==> src/rtl/dmem_pkg.sv <==
// rtl/dmem_pkg.sv - shared width/state encodings for the data-memory access path
package dmem_pkg;

    localparam logic [1:0] WIDTH_WORD = 2'b00;
    localparam logic [1:0] WIDTH_HALF = 2'b01;
    localparam logic [1:0] WIDTH_BYTE = 2'b10;

    typedef enum logic [1:0] {
        ST_IDLE = 2'b00,
        ST_BUSY = 2'b01,
        ST_DONE = 2'b10
    } state_e;

    // Reserved width 2'b11 falls into the word rule.
    function automatic logic misaligned(input logic [1:0] width, input logic [1:0] offset);
        case (width)
            WIDTH_BYTE: misaligned = 1'b0;
            WIDTH_HALF: misaligned = offset[0];
            default:    misaligned = (offset != 2'b00);
        endcase
    endfunction

endpackage

==> src/rtl/load_align.sv <==
// rtl/load_align.sv - selects and extends the addressed byte/half/word of a read word
module load_align
    import dmem_pkg::*;
(
    input  logic [31:0] rdata_i,
    input  logic [1:0]  offset_i,
    input  logic [1:0]  width_i,
    input  logic        unsigned_i,
    output logic [31:0] result_o
);

    logic [7:0]  b_sel;
    logic [15:0] h_sel;

    always_comb begin
        b_sel    = rdata_i[{offset_i, 3'b000} +: 8];
        h_sel    = offset_i[1] ? rdata_i[31:16] : rdata_i[15:0];
        result_o = rdata_i;
        case (width_i)
            WIDTH_BYTE: result_o = {{24{~unsigned_i & b_sel[7]}}, b_sel};
            WIDTH_HALF: result_o = {{16{~unsigned_i & h_sel[15]}}, h_sel};
            default:    result_o = rdata_i;
        endcase
    end

endmodule

==> src/rtl/dmem_access_ctrl.sv <==
// rtl/dmem_access_ctrl.sv - MEM-stage sequencer for a variable-latency data memory
module dmem_access_ctrl
    import dmem_pkg::*;
#(
    parameter int TIMEOUT_CYCLES = 16,
    parameter int CNT_W          = 5
) (
    input  logic        Clk,
    input  logic        Rst,
    input  logic        MemRead,
    input  logic        MemWrite,
    input  logic [1:0]  loadWidth,
    input  logic        loadUnsigned,
    input  logic [1:0]  storeWidth,
    input  logic [31:0] Address,
    input  logic [31:0] WriteData,
    output logic        Stall,
    output logic [31:0] ReadData,
    output logic        LoadValid,
    output logic        AlignErr,
    output logic        BusErr,
    output logic        mem_req,
    output logic        mem_we,
    output logic [31:0] mem_addr,
    output logic [31:0] mem_wdata,
    output logic [3:0]  mem_be,
    input  logic        mem_ready,
    input  logic [31:0] mem_rdata
);

    localparam logic [CNT_W-1:0] CNT_LAST = CNT_W'(TIMEOUT_CYCLES - 1);

    state_e      state_q, state_d;
    logic        we_q, we_d;
    logic [1:0]  width_q, width_d;
    logic        uns_q, uns_d;
    logic [1:0]  off_q, off_d;
    logic [31:0] addr_q, addr_d;
    logic [31:0] wdata_q, wdata_d;
    logic [3:0]  be_q, be_d;
    logic        req_q, req_d;
    logic [CNT_W-1:0] cnt_q, cnt_d;
    logic [31:0] rdata_q, rdata_d;
    logic        load_valid_q, load_valid_d;
    logic        bus_err_q, bus_err_d;

    logic        stall_c, align_err_c;
    logic [1:0]  acc_width;
    logic [31:0] lane_wdata;
    logic [3:0]  lane_be;
    logic [31:0] aligned_rdata;

    load_align u_load_align (
        .rdata_i    (mem_rdata),
        .offset_i   (off_q),
        .width_i    (width_q),
        .unsigned_i (uns_q),
        .result_o   (aligned_rdata)
    );

    // A simultaneous read+write is a write, so its width rules alignment too.
    always_comb begin
        acc_width  = MemWrite ? storeWidth : loadWidth;
        lane_wdata = WriteData;
        lane_be    = 4'b1111;
        if (MemWrite) begin
            case (storeWidth)
                WIDTH_BYTE: begin
                    lane_wdata = {4{WriteData[7:0]}};
                    lane_be    = 4'b0001 << Address[1:0];
                end
                WIDTH_HALF: begin
                    lane_wdata = {2{WriteData[15:0]}};
                    lane_be    = Address[1] ? 4'b1100 : 4'b0011;
                end
                default: begin
                    lane_wdata = WriteData;
                    lane_be    = 4'b1111;
                end
            endcase
        end
    end

    always_comb begin
        state_d      = state_q;
        we_d         = we_q;
        width_d      = width_q;
        uns_d        = uns_q;
        off_d        = off_q;
        addr_d       = addr_q;
        wdata_d      = wdata_q;
        be_d         = be_q;
        req_d        = req_q;
        cnt_d        = cnt_q;
        rdata_d      = rdata_q;
        load_valid_d = 1'b0;
        bus_err_d    = 1'b0;
        stall_c      = 1'b0;
        align_err_c  = 1'b0;
        case (state_q)
            ST_IDLE: begin
                if (MemRead | MemWrite) begin
                    if (misaligned(acc_width, Address[1:0])) begin
                        align_err_c = 1'b1;
                    end else begin
                        stall_c = 1'b1;
                        we_d    = MemWrite;
                        width_d = acc_width;
                        uns_d   = loadUnsigned;
                        off_d   = Address[1:0];
                        addr_d  = {Address[31:2], 2'b00};
                        wdata_d = lane_wdata;
                        be_d    = lane_be;
                        req_d   = 1'b1;
                        cnt_d   = '0;
                        state_d = ST_BUSY;
                    end
                end
            end
            ST_BUSY: begin
                stall_c = 1'b1;
                if (mem_ready) begin
                    req_d = 1'b0;
                    if (!we_q) begin
                        rdata_d      = aligned_rdata;
                        load_valid_d = 1'b1;
                    end
                    state_d = ST_DONE;
                end else begin
                    cnt_d = cnt_q + CNT_W'(1);
                    if (cnt_q == CNT_LAST) begin
                        req_d     = 1'b0;
                        rdata_d   = '0;
                        bus_err_d = 1'b1;
                        state_d   = ST_DONE;
                    end
                end
            end
            ST_DONE: state_d = ST_IDLE;
            default: state_d = ST_IDLE;
        endcase
    end

    always_ff @(posedge Clk or posedge Rst) begin
        if (Rst) begin
            state_q      <= ST_IDLE;
            we_q         <= 1'b0;
            width_q      <= WIDTH_WORD;
            uns_q        <= 1'b0;
            off_q        <= 2'b00;
            addr_q       <= '0;
            wdata_q      <= '0;
            be_q         <= '0;
            req_q        <= 1'b0;
            cnt_q        <= '0;
            rdata_q      <= '0;
            load_valid_q <= 1'b0;
            bus_err_q    <= 1'b0;
        end else begin
            state_q      <= state_d;
            we_q         <= we_d;
            width_q      <= width_d;
            uns_q        <= uns_d;
            off_q        <= off_d;
            addr_q       <= addr_d;
            wdata_q      <= wdata_d;
            be_q         <= be_d;
            req_q        <= req_d;
            cnt_q        <= cnt_d;
            rdata_q      <= rdata_d;
            load_valid_q <= load_valid_d;
            bus_err_q    <= bus_err_d;
        end
    end

    // Gating with Rst keeps the pipeline free while reset is held with an access still presented.
    assign Stall     = stall_c & ~Rst;
    assign AlignErr  = align_err_c & ~Rst;
    assign ReadData  = rdata_q;
    assign LoadValid = load_valid_q;
    assign BusErr    = bus_err_q;
    assign mem_req   = req_q;
    assign mem_we    = we_q;
    assign mem_addr  = addr_q;
    assign mem_wdata = wdata_q;
    assign mem_be    = be_q;

endmodule

==> config.mk <==
export PLATFORM = asap7
export DESIGN_NAME = dmem_access_ctrl
export DESIGN_NICKNAME = d
export VERILOG_FILES = /design/src/rtl/dmem_pkg.sv /design/src/rtl/load_align.sv /design/src/rtl/dmem_access_ctrl.sv
export SDC_FILE = /design/constraint.sdc
export NUM_CORES = 1
export LEC_CHECK = 0
export BUFFER_PORTS_ARGS = -buffer_cell BUFx2_ASAP7_75t_R
export CORE_MARGIN = 1.5
export CORE_UTILIZATION = 45
export CORNER = TC
export DETAILED_ROUTE_END_ITERATION = 16
export PLACE_DENSITY = 0.68
export SETUP_SLACK_MARGIN = 2.0
export SYNTH_ARGS = -nofsm -noshare
export SYNTH_HDL_FRONTEND = slang
export SYNTH_SLANG_ARGS = --single-unit
==> constraint.sdc <==
# times in ps, capacitances in fF
create_clock -name Clk -period 1590 [get_ports Clk]
set_input_delay 159 -clock Clk [delete_from_list [all_inputs] [get_ports Clk]]
set_output_delay 159 -clock Clk [all_outputs]
set_load 2 [all_outputs]
==> results of run 1 <==
-- worst paths after layout --
| check | start | endpoint | slack (ps) | cells after the start |
|---|---|---|---|---|
| setup reg to reg | state_q[0] | mem_addr[11] | 1133 | 6 |
| min in group asynchronous | Rst | ReadData[17] | 100 | 2 |
| setup / recovery | MemWrite | mem_addr[11] | 1010 | 8 |
| hold reg to reg | mem_wdata[30] | mem_wdata[30] | 57 | 1 |
| hold / removal | mem_wdata[30] | mem_wdata[30] | 57 | 1 |
| max in group asynchronous | Rst | mem_addr[2] | 1304 | 3 |
-- metal layers --
layer,up-vias,global-route usage,share of wire
M4,108,0.05028,0.14
M1,2507,-,-
M6,0,0,0
M7,-,0,0
M3,535,0.1764,0.46
M2,3692,0.2046,0.36
M5,0,0.02913,0.043
-- final cells by class --
type | count | area (um^2) | area share
Tie cell | 116 | 5.074 | 0.04510
Tap cell | 102 | 2.974 | 0.02644
Timing Repair Buffer | 211 | 15.47 | 0.1375
Inverter | 119 | 5.234 | 0.04652
Clock buffer | 24 | 4.476 | 0.03978
Multi-Input combinational cell | 325 | 35.52 | 0.3157
Clock inverter | 7 | 0.5540 | 0.004924
Sequential cell | 114 | 43.22 | 0.3841
-- critical path: stages --
cell	delay (ps)
BUFx2	48
AND2x2	42
AO21x1	29
OR3x1	34
AO21x2	93
BUFx6f	66
NAND2x1	46
OA21x2	29
-- cell families (layout without fill, tap and decap cells) --
group                  after synthesis  after routing  synth area share
AO/OA/AOI/OAI                      217            217            0.2949
buffers and inverters              158            361            0.1035
flip-flops                         114            114            0.4916
AND/OR/NAND/NOR                    107            107            0.1071
other                                2            116         0.0009952
XOR/XNOR                             1              1          0.001825
-- per-stage QoR --
step                      total power [mW]  utilization  cell area (um^2)  worst slack (ps)  hold WS [ps]
after CTS                           0.4731       0.5865             112.5              1030         58.22
final                               0.4711       0.5865             112.5              1010         57.32
after global placement              0.3747       0.5603             107.5             990.6         58.01
after floorplan                     0.3205            -             92.89             823.2         56.04
after detailed placement            0.3772       0.5603             107.5             987.5         57.98
after global routing                0.4882       0.5865             112.5              1024         59.26
-- sequential cells by signal, indices dropped and copies added (netlist names), 2 cells and up --
register   flops
ReadData      32
mem_wdata     32
mem_addr      30
cnt_q          5
mem_be         4
off_q          2
state_q        2
width_q        2
-- layout by cell type, fill, tap and decap left out, drive strengths merged --
cell / instances
AND2: 18
INV: 126
AO221: 16
TIELO: 2
OR4: 1
AND3: 17
NAND2: 59
BUF: 235
AOI21: 18
OA21: 63
TIEHI: 114
OR2: 1
AND5: 1
OR3: 4
NOR2: 5
AND4: 1
AOI22: 1
OAI21: 6
DFFASRHQN: 114
AO22: 56
AOI221: 16
AO21: 41
XNOR2: 1
-- power by group through the flow --
stage	Combinational (mW)	Sequential (mW)	Clock [mW]
after global placement	0.204	0.171	0
after global routing	0.217	0.172	0.0993
after CTS	0.207	0.170	0.0962
final	0.206	0.170	0.0952
after floorplan	0.155	0.165	0
after detailed placement	0.206	0.171	0
==> flow_metrics.py, run 1 <==
metrics = {
    "outcome": {
        "outcome": "completed",
    },
    "worst_setup_path": {
        "cp.required_ps": 1647,
        "path_class": "in -> reg",
        "cp_max_fo": 108,
        "critPathLaunchType": "input port",
        "crit_arrival_ps": 637,
        "cp-end-kind": "register",
    },
    "power": {
        "p_leak_nw": 72.67,
        "p_switching_mw": 0.1711,
        "swShare": 0.3632,
        "seqPwrFrac": 0.360,
        "p_clk_frac": 0.202,
        "pwr-share-comb": 0.438,
        "p_per_area_mw_per_mm2": 4187,
        "internal-power_mw": 0.2999,
        "vdd_drop_max_mv": 1.205,
    },
    "timing": {
        "rsz0062_at_grt": "no",
        "setup_viol": 0,
        "hold_viol_final": 0,
        "slew-limit-headroom": 0.07003,
        "fin_crit_sh": 0.3648,
        "period_minus_slack_ps": 580.0,
        "worstMarginPinSlew_ps": 297.6,
        "slew_violations": 0,
        "fmax_mhz": 1724,
        "skew_ps": 5.469,
        "tns_ps": 0,
    },
    "yosys": {
        "ys_warn_count": 1,
        "synth_top_cell_area_share": 0.4916,
        "synthTopCellsByCount": "119 x INVx1, 114 x DFFASRHQNx1, 63 x OA21x2",
        "synthCells": 599,
        "synthArstFlopShare": 1.000,
        "ys_seq_area_frac": 0.4916,
        "yosysUniqueCellTypes": 28,
        "synth_most_common_cell": "INVx1",
        "yosys-top-cells-area": "DFFASRHQNx1 49%, AO22x1 8.2%, OA21x2 7.3%",
        "synth_area_um2": 87.90,
        "ys_seq_elements": 114,
        "yosysTopAreaCell": "DFFASRHQNx1",
        "synthFlopType": "DFFASRHQNx1",
        "syn_area_per_cell_um2": 0.1467,
    },
    "final_layout": {
        "fillers": 1026,
        "fin_nets": 1010,
        "antenna_cells": 0,
        "drive_above_1_share": 0.3581,
        "final_cell_count_no_fill": 1018,
        "area_growth_pct": 28.00,
    },
    "grt": {
        "grt_use_total": 0.09336,
        "overflow": 0,
        "grt_pass1_wl_um": 3413,
        "grt_max_degree": 109,
        "grt_pass1_vias": 6413,
    },
    "routing": {
        "wl_m3_um": 1026,
        "routedWlPerCell_um": 2.189,
        "vias": 6842,
        "m4_length_um": 308,
        "first_pass_iters": 4,
        "drt-m2-wl_um": 797,
        "remaining_drc_errors": 0,
        "viasPerCell": 6.721,
        "wirelength_um": 2228,
        "drt_iter0_drc": 139,
        "ant_nets": 0,
    },
    "clock_network": {
        "postCtsHoldBufs": 0,
        "htreeDepth": 4,
        "path_clk_slew_ps": 15,
        "clockBufferDepth": 2,
        "cts_tree": "built",
        "cts_root_buf": "BUFx4",
        "post-cts-setup-buffers": 0,
        "clk_latency_ps": 83,
        "cts_made_buffers": 17,
        "cts_sinks": 114,
        "post_cts_resized": 0,
    },
    "floorplanning": {
        "start_util": 0.4582,
        "die_w_um": 16.98,
        "core-area_um2": 191.8,
        "row_count": 51,
        "io_pins": 212,
        "die_h_um": 16.98,
        "dieArea_um2": 288.2,
    },
    "placement": {
        "port_buffers": 209,
        "place.gp.congestion": 0.5851,
        "dpl.cell_count": 987,
        "dp_hpwl_um": 1682,
    },
    "flow_run": {
        "maxCapViolCount": 0,
    },
    "min_path": {
        "hold_class": "reg -> reg",
    },
}
No activity file was read; power rests on OpenSTA's default activity.
==> run 2, diff against run 1 <==
- clock period: 1590 -> 570 ps (I/O delays scaled with it)
==> flow_metrics.py, run 2 (synthesis results as in run 1) <==
metrics = {
    "clock_network": {
        "cts_tree": "built",
        "htreeDepth": 4,
        "cts_sinks": 114,
        "cts_root_buf": "BUFx4",
        "clk_latency_ps": 83,
        "path_clk_slew_ps": 14,
        "clockBufferDepth": 2,
        "post-cts-setup-buffers": 0,
        "cts_made_buffers": 17,
    },
    "routing": {
        "first_pass_iters": 6,
        "remaining_drc_errors": 0,
        "wirelength_um": 2238,
        "routedWlPerCell_um": 2.076,
        "vias": 7098,
        "ant_nets": 0,
        "viasPerCell": 6.584,
        "drt_iter0_drc": 199,
    },
    "timing": {
        "rsz0062_at_grt": "no",
        "setup_viol": 0,
        "tns_ps": 0,
        "period_minus_slack_ps": 383.9,
        "worstMarginPinSlew_ps": 293.3,
        "fin_crit_sh": 0.6736,
        "slew-limit-headroom": 0.08357,
        "hold_viol_final": 0,
        "skew_ps": 4.995,
        "fmax_mhz": 2605,
        "slew_violations": 0,
    },
    "worst_setup_path": {
        "crit_chain": "INVx1 > AND3x1 > AO22x1 > OA21x2 > AO21x1 > AO22x1",
        "cp_max_fo": 16,
        "cpMostUsedCell": "AO22x1",
        "critPathLaunchType": "register",
        "cp-end-kind": "register",
        "crit_family": "compound AO/OA/AOI/OAI gates",
        "critPathBufInv": 1,
        "cp.required_ps": 632,
        "cpMaxStageDelayCell": "DFFASRHQNx1",
        "crit_arrival_ps": 446,
        "worst_path_largest_cell_delay_ps": 94,
        "path_class": "reg -> reg",
    },
    "final_layout": {
        "mostFrequentLayoutCells": "266 x BUFx2, 118 x INVx1, 114 x DFFASRHQNx1, 114 x TIEHIx1, 63 x OA21x2",
        "final_common_cell": "BUFx2",
        "fin_nets": 1069,
        "multiInputGateArea_um2": 35.52,
        "antenna_cells": 0,
        "area_growth_pct": 33.35,
        "fillers": 1019,
        "register_area_um2": 43.22,
        "drive_above_1_share": 0.3975,
    },
    "flow_run": {
        "maxCapViolCount": 0,
    },
    "floorplanning": {
        "core-area_um2": 191.8,
        "row_count": 51,
        "die_h_um": 16.98,
        "dieArea_um2": 288.2,
        "io_pins": 212,
        "die_w_um": 16.98,
        "start_util": 0.4582,
    },
    "grt": {
        "grt_use_total": 0.09272,
        "grt_pass1_vias": 6617,
        "overflow": 0,
        "grt_max_degree": 103,
        "grt_pass1_wl_um": 3413,
    },
    "placement": {
        "place.gp.congestion": 0.5920,
        "dp_hpwl_um": 1682,
        "port_buffers": 209,
    },
    "power": {
        "total_power_mw": 1.323,
        "p_leak_nw": 77.17,
        "p_per_area_mw_per_mm2": 11290,
        "vdd_drop_max_mv": 3.211,
    },
    "min_path": {
        "hold_class": "in -> reg",
    },
    "outcome": {
        "outcome": "completed",
    },
}
## run 2: cell types whose count changed in the layout (fill, tap and decap cells not counted), sizes merged
| cell | delta |
|---|---|
| BUF | +55 |
| INV | +4 |
| CKINVDC | +1 |
## run 2: repair_timing
item,in CTS,in global routing
endpoints found under the hold margin,54,5
hold buffers,54,3
gates resized for setup,0,0
## run 2: per-layer routing
layer  routed length [um]  track usage  vias to the layer above
M1                      -            -                     2626
M2                    817       0.2063                     3860
M3                   1045       0.1776                      508
M4                    288      0.04453                      104
M5                     87      0.02772                        0
M6                      0            0                        0
M7                      0            0                        -
## run 2: worst paths after layout
kind / start / end / slack (ps) / cells after the start
max in group asynchronous: Rst / ReadData[27] / 415 / 4
min: Address[0] / off_q[0] / 6 / 2
min in group asynchronous: Rst / mem_addr[16] / 16 / 3
min reg2reg: mem_wdata[29] / mem_wdata[29] / 58 / 1
max reg2reg: width_q[1] / ReadData[24] / 186 / 6
max: width_q[1] / ReadData[24] / 186 / 6
## run 2: cell type report
| type | count | area share |
|---|---|---|
| inverters | 119 | 0.04465 |
| repair buffers | 270 | 0.1694 |
| clock buffers | 20 | 0.03396 |
| well taps | 102 | 0.02537 |
| clock inverters | 12 | 0.01169 |
| multi-input cells | 325 | 0.3030 |
| flip-flops and latches | 114 | 0.3687 |
| tie cells | 116 | 0.04328 |
## run 2: through the flow
step	hold slack [ps]	instance area (um^2)	util	std cells	setup WS (ps)
final	6.476	117.2	0.6110	1078	186.1
after global routing	1.677	117.2	0.6110	1078	171.2
after CTS	0.2681	117.0	0.6099	1075	187.5
after detailed placement	57.99	107.7	0.5615	989	168.4
after global placement	58.28	107.7	0.5615	989	172.7
after floorplan	56.04	92.89	-	713	7.249
## run 2: power by group
part / internal, mW / switching (mW) / total [mW]
registers: 0.391 / 0.0810 / 0.472
clock network: 0.156 / 0.113 / 0.269
logic: 0.286 / 0.296 / 0.582
total: 0.833 / 0.490 / 1.32
